--- src/rtl/control_decoder_pkg.sv ---
// Shared types for the RV32I main control decoder: selector encodings, the
// default ALU operation and the packed bundle of all control outputs.
package control_decoder_pkg;

    typedef enum logic [1:0] {
        OpARs1  = 2'b00,
        OpAPc   = 2'b01,
        OpAZero = 2'b10
    } op_a_sel_e;

    typedef enum logic {
        OpBRs2 = 1'b0,
        OpBImm = 1'b1
    } op_b_sel_e;

    typedef enum logic [1:0] {
        ImmI  = 2'b00,
        ImmS  = 2'b01,
        ImmU  = 2'b10,
        ImmSb = 2'b11
    } imm_sel_e;

    typedef enum logic [1:0] {
        NpcPlus4  = 2'b00,
        NpcBranch = 2'b01,
        NpcJal    = 2'b10,
        NpcJalr   = 2'b11
    } npc_sel_e;

    localparam logic [3:0] ALU_ADD = 4'b0000;

    typedef struct packed {
        logic      write;
        logic      store;
        logic      load;
        logic      branch;
        op_a_sel_e op_a;
        op_b_sel_e op_b;
        imm_sel_e  imm;
        npc_sel_e  npc;
        logic [3:0] aluop;
    } ctrl_t;

endpackage

--- src/rtl/control_decoder_logic.sv ---
// Combinational priority decode of the instruction-class strobes into the
// control bundle. No strobe high yields an all-zero (NOP) bundle.
module control_decoder_logic
    import control_decoder_pkg::*;
(
    input  logic       r_type_i,
    input  logic       i_type_lw_i,
    input  logic       i_type_addi_i,
    input  logic       i_type_jalr_i,
    input  logic       s_type_i,
    input  logic       sb_type_i,
    input  logic       u_type_auipc_i,
    input  logic       u_type_lui_i,
    input  logic       uj_type_i,
    input  logic       func_7_bit_6_i,
    input  logic [2:0] func_3_i,
    output ctrl_t      ctrl_o
);

    // Priority chain: earlier classes win when several strobes are high.
    always_comb begin
        ctrl_o = '0;
        if (r_type_i) begin
            ctrl_o.write = 1'b1;
            ctrl_o.aluop = {func_7_bit_6_i, func_3_i};
        end else if (i_type_lw_i) begin
            ctrl_o.write = 1'b1;
            ctrl_o.load  = 1'b1;
            ctrl_o.op_b  = OpBImm;
            ctrl_o.aluop = ALU_ADD;
        end else if (i_type_addi_i) begin
            ctrl_o.write = 1'b1;
            ctrl_o.op_b  = OpBImm;
            // Only SRAI/SRLI use funct7[5]; other OP-IMM funct3 carry immediate bits there.
            ctrl_o.aluop = {(func_3_i == 3'b101) & func_7_bit_6_i, func_3_i};
        end else if (i_type_jalr_i) begin
            ctrl_o.write = 1'b1;
            ctrl_o.op_b  = OpBImm;
            ctrl_o.npc   = NpcJalr;
            ctrl_o.aluop = ALU_ADD;
        end else if (s_type_i) begin
            ctrl_o.store = 1'b1;
            ctrl_o.op_b  = OpBImm;
            ctrl_o.imm   = ImmS;
            ctrl_o.aluop = ALU_ADD;
        end else if (sb_type_i) begin
            ctrl_o.branch = 1'b1;
            ctrl_o.op_a   = OpAPc;
            ctrl_o.op_b   = OpBImm;
            ctrl_o.imm    = ImmSb;
            ctrl_o.npc    = NpcBranch;
            ctrl_o.aluop  = ALU_ADD;
        end else if (u_type_auipc_i) begin
            ctrl_o.write = 1'b1;
            ctrl_o.op_a  = OpAPc;
            ctrl_o.op_b  = OpBImm;
            ctrl_o.imm   = ImmU;
            ctrl_o.aluop = ALU_ADD;
        end else if (u_type_lui_i) begin
            ctrl_o.write = 1'b1;
            ctrl_o.op_a  = OpAZero;
            ctrl_o.op_b  = OpBImm;
            ctrl_o.imm   = ImmU;
            ctrl_o.aluop = ALU_ADD;
        end else if (uj_type_i) begin
            // J-immediate comes from the dedicated jump adder, so imm stays I.
            ctrl_o.write = 1'b1;
            ctrl_o.op_a  = OpAPc;
            ctrl_o.op_b  = OpBImm;
            ctrl_o.npc   = NpcJal;
            ctrl_o.aluop = ALU_ADD;
        end
    end

endmodule

--- src/rtl/control_decoder.sv ---
// Registered RV32I main control decoder: priority decode followed by one
// asynchronously reset output register (latency 1 cycle).
// Optional macro CONTROL_DECODER_ILLEGAL_EN adds a registered `illegal` flag
// raised when zero or several class strobes are high.
module control_decoder
    import control_decoder_pkg::*;
(
    input  logic       clk,
    input  logic       rst_n,
    input  logic       r_type,
    input  logic       i_type_lw,
    input  logic       i_type_addi,
    input  logic       i_type_jalr,
    input  logic       s_type,
    input  logic       sb_type,
    input  logic       u_type_auipc,
    input  logic       u_type_lui,
    input  logic       uj_type,
    input  logic       func_7_bit_6,
    input  logic [2:0] func_3,
    output logic       write,
    output logic       store,
    output logic       load,
    output logic       branch,
    output logic [1:0] alu_operand_a_selector,
    output logic       alu_operand_b_selector,
    output logic [1:0] immediate_selector,
    output logic [1:0] next_pc_selector,
`ifdef CONTROL_DECODER_ILLEGAL_EN
    output logic       illegal,
`endif
    output logic [3:0] alu_operations_selector
);

    ctrl_t ctrl_d, ctrl_q;

    control_decoder_logic u_logic (
        .r_type_i       (r_type),
        .i_type_lw_i    (i_type_lw),
        .i_type_addi_i  (i_type_addi),
        .i_type_jalr_i  (i_type_jalr),
        .s_type_i       (s_type),
        .sb_type_i      (sb_type),
        .u_type_auipc_i (u_type_auipc),
        .u_type_lui_i   (u_type_lui),
        .uj_type_i      (uj_type),
        .func_7_bit_6_i (func_7_bit_6),
        .func_3_i       (func_3),
        .ctrl_o         (ctrl_d)
    );

    // Output register; reset clears every control to the NOP bundle.
    always_ff @(posedge clk or negedge rst_n) begin
        if (!rst_n) begin
            ctrl_q <= '0;
        end else begin
            ctrl_q <= ctrl_d;
        end
    end

`ifdef CONTROL_DECODER_ILLEGAL_EN
    logic [8:0] strobes;
    logic       illegal_d, illegal_q;

    assign strobes   = {r_type, i_type_lw, i_type_addi, i_type_jalr, s_type,
                        sb_type, u_type_auipc, u_type_lui, uj_type};
    // Legal only when exactly one strobe is set: nonzero and a power of two.
    assign illegal_d = (strobes == 9'd0) || ((strobes & (strobes - 9'd1)) != 9'd0);

    // Registered alongside the controls so it aligns with the same decode.
    always_ff @(posedge clk or negedge rst_n) begin
        if (!rst_n) begin
            illegal_q <= 1'b0;
        end else begin
            illegal_q <= illegal_d;
        end
    end

    assign illegal = illegal_q;
`endif

    assign write                   = ctrl_q.write;
    assign store                   = ctrl_q.store;
    assign load                    = ctrl_q.load;
    assign branch                  = ctrl_q.branch;
    assign alu_operand_a_selector  = ctrl_q.op_a;
    assign alu_operand_b_selector  = ctrl_q.op_b;
    assign immediate_selector      = ctrl_q.imm;
    assign next_pc_selector        = ctrl_q.npc;
    assign alu_operations_selector = ctrl_q.aluop;

endmodule

--- config.mk ---
export PLATFORM = asap7
export DESIGN_NAME = control_decoder
export DESIGN_NICKNAME = d
export VERILOG_FILES = /design/src/rtl/control_decoder_pkg.sv /design/src/rtl/control_decoder_logic.sv /design/src/rtl/control_decoder.sv
export SDC_FILE = /design/constraint.sdc
export NUM_CORES = 1
export LEC_CHECK = 0
export ABC_AREA = 1
export ABC_CLOCK_PERIOD_IN_PS = 80
export BUFFER_PORTS_ARGS = -buffer_cell BUFx2_ASAP7_75t_R
export CORE_UTILIZATION = 49
export CORNER = BC
export DETAILED_ROUTE_END_ITERATION = 8
export GPL_TIMING_DRIVEN = 0
export PLACE_DENSITY = 0.88
export SYNTH_ARGS = -nofsm -noshare
export SYNTH_HDL_FRONTEND = slang
export SYNTH_SLANG_ARGS = --single-unit
--- constraint.sdc ---
# times in ps, capacitances in fF
create_clock -name clk -period 80 [get_ports clk]
set_input_delay 4 -clock clk [delete_from_list [all_inputs] [get_ports clk]]
set_output_delay 4 -clock clk [all_outputs]
set_load 3 [all_outputs]
* Word-level counts from Yosys, hierarchy flattened
Index checks and enable logic that the tools add are counted.
** Operators by class
- Equality and inequality tests :: 1
- Multiplexer cells :: 43
- Bitwise gates (word level) :: 1
** Operator list (count)
- $mux 4 :: 8
- $mux 1 :: 18
- $mux 3 :: 6
- $mux 2 :: 6
- $mux 6 :: 2
- $mux 11 :: 1
- $mux 10 :: 1
- $mux 5 :: 1
- $eq 3x3->1 const B :: 1
- $and 1x1->1 :: 1
** Storage, ports and cells
- Register bits after elaboration :: 15
- Bits of input ports :: 15
- Output and inout bits :: 15
- Logic and storage cells :: 54

* Longest topological paths before layout
Gate-level depths: netlist (run 1).
- Depth in word-level cells :: 9
- Mapped depth :: 4
- Mapped depth without buffers :: 4

* Hierarchy
From an unflattened synthesis (run 1), not the netlist that was laid out.
** Unflattened totals
- Cells, all modules :: 76
- Area total of the unflattened synthesis :: 11.358 um^2
** By module, submodules not included
- control_decoder :: times used 1, cells each 31, area an instance 6.823 um^2, sequential area each 5.686 um^2
- control_decoder_logic :: times used 1, cells each 45, area an instance 4.534 um^2, sequential area each 0.000 um^2

* Least setup slack after synthesis (run 1)
No wires, ideal clock.
- Path type :: input port to flip-flop
- From :: in i_type_lw
- To :: reg ctrl_q (netlist bit immediate_selector[0])
- Setup time :: 14.5 ps
- Data arrival time :: 52.9 ps
- Data required time :: 65.5 ps
- Path slack :: 12.6 ps
- Stages on the path :: 4
- Buffers on the path :: 0
- Path through :: NOR2x2 NAND2x2 NOR2x2 AND2x4
** RTL lines
- start, declared :: line control_decoder.sv:11 : input logic i_type_lw,
- end signal, assigned :: line control_decoder.sv:57 : ctrl_q <= ctrl_d;
- end, declared :: line control_decoder.sv:35 : ctrl_t ctrl_d, ctrl_q;

* Worst setup path in the final report (run 1)
- From :: reg ctrl_q (netlist bit alu_operand_a_selector[0])
- To :: out alu_operand_a_selector[0]
** RTL lines
- end, declared :: line control_decoder.sv:25 : output logic [1:0] alu_operand_a_selector,
No word-level cell between the ends.

==> impl_metrics.csv, run 1 <==
group,metric,value,unit
die,die-width,6.689,um
sta,max_freq,10090,MHz
hold_path,worst_hold_path_type,"input port to flop",
drt,drc_errors,0,
cts,post-cts-setup-buffer-count,0,
cts,cts_tree,"done",
finish,area_growth,58.32,%
synthesis,synth_ff_type,"DFFASRHQNx1",
sta,tightest_slew,45.60,ps
finish,drive_above_1_share,0.4865,
pwr,leakage,8.016,nW
sta,slew_headroom,0.8575,
sta,rsz0062_at_grt,"true",
sta,hold_viol_final,0,
finish,antenna-diode-count,0,
synthesis,syn_area_per_cell,0.1437,um^2
placement,dp.final_hpwl,133.7,um
pwr,power.total,0.5578,mW
sta,worst_slack,-19.07,ps
hold_path,hold_start,"u_type_lui",
die,core,21.32,um^2
placement,pre_cts_ws,-7.372,ps
finish,final_util,0.8003,
sta,hold_slack,2.127,ps
cts,htree_levels,1,
cts,root_buffer,"BUFx2",
hold_path,min_path_cells,4,
die,placement_rows,17,
global_routing,grt_max_degree,16,
cts,cts.sinks,15,
synthesis,synthArstFlopShare,1.000,
drt,drt_wl_total,198,um
worst_setup_path,worstPathMaxFanout,1,
drt,drtIter0Drc,5,
worst_setup_path,crit_required,76,ps
drt,drtPass1Iterations,2,
global_routing,grt_pass1_wl,344,um
sta,final-setup-viol-count,15,
worst_setup_path,cp.arrival,95,ps
placement,port_buffers,29,
synthesis,ys_seq_elements,15,
flow_run,cap_violations,0,
die,die_area,44.74,um^2
synthesis,synth_area_leader_cell,"DFFASRHQNx1",
synthesis,yosysTopAreaCellShare,0.5277,
worst_setup_path,cp-startpoint,"alu_operand_a_selector[0]$_DFF_PN0_",
hold_path,hold_end,"alu_operand_a_selector[1]$_DFF_PN0_",
synthesis,netlist_area,10.78,um^2
global_routing,grt_pass1_vias,829,
sta,slew_viol_final,0,
sta,fin_crit_sh,1.238,
finish,final_nets,164,
worst_setup_path,crit_family,"flip-flops",
worst_setup_path,crit_path_max_incr_delay,41,ps
die,ioPinCount,30,
global_routing,grt.total_usage,0.06321,
worst_setup_path,startpoint_type,"flop",
placement,gp_congestion,0.4727,
worst_setup_path,critPathSlowestCell,"DFFASRHQNx1",
drt,drtAntennaViolNets,0,
worst_setup_path,cp_num_buf_inv,2,
drt,vias,814,
die,die_h,6.689,um
die,initial_core_util,0.5055,
pwr,peakVddDrop,12.83,mV
synthesis,yosysMostFrequentCell,"INVx1",
worst_setup_path,path_cells,"INVx1 -> BUFx3",
sta,period_needed,99.07,ps
drt,viasPerCell,4.473,
synthesis,synthDistinctLibCells,17,
synthesis,netlist_top_cells_count,"INVx1, DFFASRHQNx1, NOR2x1",
worst_setup_path,end_kind,"primary output",
cts,clk_path_buf_depth,2,
status,status,"finished with violations",
global_routing,gr-total-overflow,0,
status,violations,"setup timing",
synthesis,ys_warn_count,1,
cts,cts_buffers,3,
placement,placedCellCount,152,
pwr,power_density,32700,nW/um^2
synthesis,synth_cells,75,
synthesis,ys_top_cells_by_area,"DFFASRHQNx1, INVx1, NOR2x1",
cts,clk_pin_slew,18,ps
drt,post_drt_wl_per_cell,1.088,um
synthesis,ys_seq_area_frac,0.5277,
worst_setup_path,crit_type,"flop to primary output",
finish,final_cells,182,
placed cells by master, fill, tap and decap left out:
cell	instances
AND2x4	1
OAI21x1	1
NOR2x2	2
AND3x1	1
TIEHIx1	15
NAND3x2	1
INVx1	20
NOR3x1	3
BUFx2	43
DFFASRHQNx1	15
NAND2x2	2
BUFx12	1
INVx3	1
AOI21x1	4
AO21x1	1
AND2x2	3
INVx2	3
NAND2x1	6
NOR2x1	10
BUFx3	15
layout make-up:
cell class / instances / area [um^2]
Sequential cell: 15 / 5.686
Fill cell: 110 / 4.257
Timing Repair Buffer: 55 / 4.228
Multi-Input combinational cell: 35 / 3.922
Inverter: 24 / 1.123
Tap cell: 34 / 0.9914
Tie cell: 15 / 0.6561
Clock buffer: 4 / 0.4520
worst max-delay path by stage:
stage,end,cells after the start
6_report,alu_operand_a_selector[0],2
5_1_grt,load,2
4_1_cts,alu_operations_selector[1],2
3_5_place_dp,immediate_selector[0]$_DFF_PN0_,5
3_3_place_gp,immediate_selector[0]$_DFF_PN0_,5
2_1_floorplan,immediate_selector[0]$_DFF_PN0_,4
routing by layer:
layer | up-vias | GRT usage | routed length, um
M2 | 408 | 0.1125 | 60
M4 | 21 | 0.01944 | 16
M6 | 0 | 0 | 0
M7 | - | 0 | 0
M5 | 0 | 0.04776 | 20
M3 | 45 | 0.1321 | 101
M1 | 340 | - | -
flip-flops by register name, summed over array words and instances, names as in the netlist:
name	count
next_pc_selector	2
immediate_selector	2
load	1
store	1
alu_operand_a_selector	2
alu_operand_b_selector	1
branch	1
alu_operations_selector	4
write	1
kinds of logic after synthesis:
family	synth area share
AO/OA/AOI/OAI	0.06225
buffers and inverters	0.1042
flip-flops	0.5277
other	0.004060
AND/OR/NAND/NOR	0.3018
timing repair:
item / 4_1_cts / 5_1_grt
hold buffers: 26 / 0
cloned: 0 / 0
endpoints found under the hold margin: 30 / 0
setup endpoints to repair: 15 / 15
gates resized for setup: 15 / 0
worst min-delay path, delay by kind of cell:
kind                   cells  cell delay, ps
buffers and inverters      2              26
AND/OR/NAND/NOR            2              16
metrics by stage:
stage,TNS [ps],instance area [um^2]
final,-275.4,17.06
after global placement,-12.13,14.49
after detailed placement,-21.15,14.49
after global routing,-331.0,17.06
after floorplan,0,11.39
after CTS,-279.2,17.06
power breakdown:
group	switching (mW)	internal, mW
clock	0.0873	0.134
sequential	0.00275	0.194
combinational	0.0779	0.0617
total	0.168	0.390
Note: power is estimated with default switching activity, not from simulation.
==> run 2, diff against run 1 <==
--- a/config.mk
+++ b/config.mk
@@ -8,11 +8,11 @@
 export ABC_AREA = 1
 export ABC_CLOCK_PERIOD_IN_PS = 80
 export BUFFER_PORTS_ARGS = -buffer_cell BUFx2_ASAP7_75t_R
-export CORE_UTILIZATION = 49
+export CORE_UTILIZATION = 30
 export CORNER = BC
 export DETAILED_ROUTE_END_ITERATION = 8
 export GPL_TIMING_DRIVEN = 0
-export PLACE_DENSITY = 0.88
+export PLACE_DENSITY = 0.63
 export SYNTH_ARGS = -nofsm -noshare
 export SYNTH_HDL_FRONTEND = slang
 export SYNTH_SLANG_ARGS = --single-unit
==> impl_metrics.csv, run 2 (same netlist as run 1, synthesis figures left out) <==
group,metric,value,unit
cts,htree_levels,1,
drt,vias,765,
drt,top_layer,"M5",
global_routing,grt.total_usage,0.04038,
finish,layout_common_cells,"BUFx2, INVx1, DFFASRHQNx1, TIEHIx1, BUFx3",
hold_path,worst_hold_path_type,"input port to flop",
drt,drtAntennaViolNets,0,
finish,largest_reg_flops,4,
cts,clk_path_buf_depth,2,
cts,cts_tree,"done",
flow_run,cap_violations,0,
die,placement_rows,21,
finish,multi_input_area,3.922,um^2
sta,period_needed,99.20,ps
drt,viasPerCell,4.048,
placement,dp.final_hpwl,149.3,um
die,die_h,7.992,um
worst_setup_path,startpoint_type,"flop",
status,violations,"setup timing",
sta,slew_viol_final,0,
drt,drt-m2-wl,53,um
die,die_area,63.87,um^2
pwr,power_density,32220,nW/um^2
finish,antenna-diode-count,0,
worst_setup_path,end_kind,"primary output",
global_routing,gr-total-overflow,0,
worst_setup_path,worstPathMaxFanout,1,
sta,max_freq,10080,MHz
worst_setup_path,cp-startpoint,"next_pc_selector[0]$_DFF_PN0_",
placement,gp_congestion,0.4568,
finish,final_nets,163,
finish,n_fill_cell,182,
sta,worst_slack,-19.20,ps
sta,hold_slack,2.696,ps
drt,wl_m4,10,um
sta,hold_viol_final,0,
sta,rsz0062_at_grt,"true",
drt,post_drt_wl_per_cell,0.9577,um
global_routing,grt_pass1_vias,860,
cts,clk_pin_slew,19,ps
sta,slew_headroom,0.8585,
pwr,peakVddDrop,8.363,mV
sta,tightest_slew,45.28,ps
worst_setup_path,crit_required,76,ps
cts,cts.sinks,15,
global_routing,grt_pass1_wl,338,um
drt,drtIter0Drc,6,
sta,fin_crit_sh,1.240,
finish,layout_commonest_cell,"BUFx2",
die,initial_core_util,0.3199,
status,status,"finished with violations",
sta,final-setup-viol-count,15,
drt,wl_m3,95,um
worst_setup_path,endpoint,"next_pc_selector[0]",
placement,pre_cts_ws,-7.571,ps
cts,post-cts-setup-buffer-count,0,
drt,drc_errors,0,
drt,drtPass1Iterations,2,
die,core,33.68,um^2
die,die-width,7.992,um
die,ioPinCount,30,
drt,drt_wl_total,181,um
pwr,leakage,7.944,nW
worst_setup_path,cp.arrival,95,ps
finish,regArea,5.686,um^2
worst_setup_path,crit_type,"flop to primary output",
finish,drive_above_1_share,0.4830,
pwr,power.total,0.5548,mW
cts,root_buffer,"BUFx2",
placement,port_buffers,29,
cts,cts_buffers,3,
finish,area_growth,59.81,%
global_routing,grt_max_degree,16,
run 2: cell types whose count changed in the layout (fill, tap and decap cells not counted), sizes merged:
cell,delta
BUF,-1
run 2: how the worst min path moves through the flow:
stage / startpoint / endpoint / depth (start not counted)
floorplan: rst_n / alu_operand_a_selector[0]$_DFF_PN0_ / 0
global placement: rst_n / immediate_selector[1]$_DFF_PN0_ / 1
detailed placement: rst_n / immediate_selector[1]$_DFF_PN0_ / 1
CTS: u_type_lui / alu_operand_a_selector[1]$_DFF_PN0_ / 4
global route: u_type_lui / alu_operand_a_selector[1]$_DFF_PN0_ / 4
finish: i_type_jalr / next_pc_selector[0]$_DFF_PN0_ / 4
run 2: power by group:
part / switching, mW / total [mW] / internal (mW)
clock network: 0.0862 / 0.221 / 0.134
registers: 0.00279 / 0.197 / 0.194
logic: 0.0763 / 0.138 / 0.0614
total: 0.165 / 0.555 / 0.390
run 2: what timing repair did:
action / in CTS / in global routing
setup endpoints to repair: 15 / 15
endpoints found under the hold margin: 30 / 0
hold buffers: 25 / 0
resized for setup: 15 / 0
run 2: metrics by stage:
step,setup TNS [ps],instances,utilization,instance area (um^2)
2_1_floorplan,0,89,-,11.39
3_3_place_gp,-14.22,160,0.4372,14.73
3_5_place_dp,-20.98,160,0.4372,14.73
4_1_cts,-282.8,189,0.5113,17.22
5_1_grt,-322.5,189,0.5113,17.22
6_report,-269.8,189,0.5113,17.22
run 2: cell type report:
cell class	instances	area share
sequential	15	0.3302
timing repair buffer	54	0.2413
multi-input combinational	35	0.2278
tap	42	0.07113
inverter	24	0.06520
tie	15	0.03810
clock buffer	4	0.02625
run 2: critical path: stages (launching register included):
cell         delay, ps
DFFASRHQNx1         41
INVx1                8
BUFx3               15
run 2: layer usage:
layer,GRT usage,vias up
M3,0.08723,34
M7,0,-
M4,0.005028,23
M6,0,0
M2,0.07024,370
M5,0.03621,0
M1,-,338
==> run 3, diff against run 2 <==
--- a/config.mk
+++ b/config.mk
@@ -11,7 +11,6 @@
 export CORE_UTILIZATION = 30
 export CORNER = BC
 export DETAILED_ROUTE_END_ITERATION = 8
-export GPL_TIMING_DRIVEN = 0
 export PLACE_DENSITY = 0.63
 export SYNTH_ARGS = -nofsm -noshare
 export SYNTH_HDL_FRONTEND = slang
==> impl_metrics.csv, run 3 (same netlist as run 1, synthesis figures left out) <==
group,metric,value,unit
flow_run,cap_violations,0,
cts,clk_pin_slew,18,ps
die,ioPinCount,30,
worst_setup_path,crit_family,"flip-flops",
cts,cts_tree,"done",
drt,wl_m4,9,um
sta,max_freq,10210,MHz
drt,wl_m3,81,um
pwr,p_seq_frac,0.405,
pwr,switchingPower,0.1600,mW
sta,tightest_slew,45.47,ps
placement,port_buffers,29,
sta,rsz0062_at_grt,"true",
drt,drc_errors,0,
cts,root_buffer,"BUFx2",
global_routing,grt_pass1_wl,339,um
worst_setup_path,path_cells,"INVx1 -> BUFx3",
drt,drtPass1Iterations,2,
pwr,power_density,28060,nW/um^2
die,die_h,7.992,um
sta,slew_viol_final,0,
global_routing,gr-total-overflow,0,
drt,drt_wl_total,175,um
pwr,clkPwrFrac,0.303,
die,die_area,63.87,um^2
cts,cts_buffers,3,
sta,worst_slack,-17.95,ps
pwr,p_int,0.3257,mW
pwr,swShare,0.3294,
sta,final-setup-viol-count,15,
worst_setup_path,cp-startpoint,"alu_operations_selector[1]$_DFF_PN0_",
pwr,p_comb_frac,0.292,
die,placement_rows,21,
hold_path,hold_start,"i_type_jalr",
cts,cts.sinks,15,
finish,drive_above_1_share,0.4899,
hold_path,worst_hold_path_type,"input port to flop",
pwr,leakage,8.099,nW
drt,drt-m2-wl,56,um
global_routing,grt.total_usage,0.03981,
finish,n_fill_cell,194,
worst_setup_path,cp_num_buf_inv,2,
drt,viasPerCell,4.251,
sta,hold_viol_final,0,
sta,slew_headroom,0.8579,
drt,drtAntennaViolNets,0,
finish,antenna-diode-count,0,
worst_setup_path,startpoint_type,"flop",
finish,largest_reg_flops,4,
global_routing,grt_max_degree,16,
die,die-width,7.992,um
cts,clk_path_buf_depth,2,
cts,htree_levels,1,
worst_setup_path,worstPathMaxFanout,1,
finish,final_util,0.5139,
worst_setup_path,cp.arrival,94,ps
finish,layout_commonest_cell,"BUFx2",
drt,vias,812,
finish,layout_common_cells,"BUFx2, BUFx3, INVx1",
placement,gp_congestion,0.4654,
finish,area_growth,60.62,%
status,violations,"setup timing",
sta,fin_crit_sh,1.224,
sta,period_needed,97.95,ps
worst_setup_path,crit_required,76,ps
drt,drtIter0Drc,15,
finish,final_nets,165,
pwr,peakVddDrop,6.603,mV
worst_setup_path,crit_path_max_incr_delay,41,ps
sta,fin_tns_setup,-256.4,ps
die,core,33.68,um^2
die,initial_core_util,0.3199,
worst_setup_path,end_kind,"primary output",
drt,post_drt_wl_per_cell,0.9162,um
worst_setup_path,crit_type,"flop to primary output",
status,status,"finished with violations",
worst_setup_path,critPathSlowestCell,"DFFASRHQNx1",
placement,dp.final_hpwl,154.5,um
global_routing,grt_pass1_vias,883,
-- run 3: area by class of cell --
cell class                      count  area (um^2)  share of cell area
Sequential cell                    15        5.686              0.3286
Timing Repair Buffer               56        4.403              0.2544
Multi-Input combinational cell     35        3.922              0.2266
Tap cell                           42        1.225             0.07077
Inverter                           24        1.123             0.06487
Tie cell                           15       0.6561             0.03791
Clock buffer                        4       0.2916             0.01685
-- run 3: per-layer routing --
metal	vias up	share of wire	GRT usage
M5	0	0.15	0.04147
M1	342	-	-
M2	411	0.32	0.07926
M3	36	0.46	0.07261
M7	-	0	0
M6	0	0	0
M4	23	0.051	0.005657
-- run 3: final timing paths --
check / cells after the start / to / slack [ps]
hold / removal: 4 / next_pc_selector[1]$_DFF_PN0_ / 2
min in group asynchronous: 4 / alu_operand_a_selector[1]$_DFF_PN0_ / 9
max in group asynchronous: 4 / alu_operations_selector[2]$_DFF_PN0_ / 58
setup / recovery: 2 / alu_operations_selector[1] / -18
-- run 3: per-stage QoR --
step	power [mW]	instances	setup slack (ps)	instance area [um^2]	hold WS, ps
6_report	0.4857	191	-17.95	17.31	1.741
5_1_grt	0.5042	191	-23.43	17.31	2.549
4_1_cts	0.4881	191	-19.52	17.31	2.159
3_5_place_dp	0.3203	167	-4.643	15.34	8.612
3_3_place_gp	0.3190	167	-3.567	15.34	8.460
2_1_floorplan	0.2643	89	12.60	11.39	-12.90
-- run 3: tightest hold or removal path, stage by stage --
cell and delay [ps]:
BUFx2 12, INVx2 8, BUFx3 14, AOI21x1 7
-- run 3: power groups by stage --
stage | Clock (mW) | Sequential, mW | Combinational (mW)
finish | 0.147 | 0.197 | 0.142
global route | 0.158 | 0.197 | 0.149
CTS | 0.149 | 0.197 | 0.142
detailed placement | 0 | 0.202 | 0.118
global placement | 0 | 0.202 | 0.117
floorplan | 0 | 0.202 | 0.0625
-- run 3: timing repair --
action,in CTS,in global routing
hold buffers,20,0
gates resized for setup,15,0
cloned,0,0
setup buffers,0,0
hold endpoints to repair,27,0
endpoints found under the setup margin,15,15
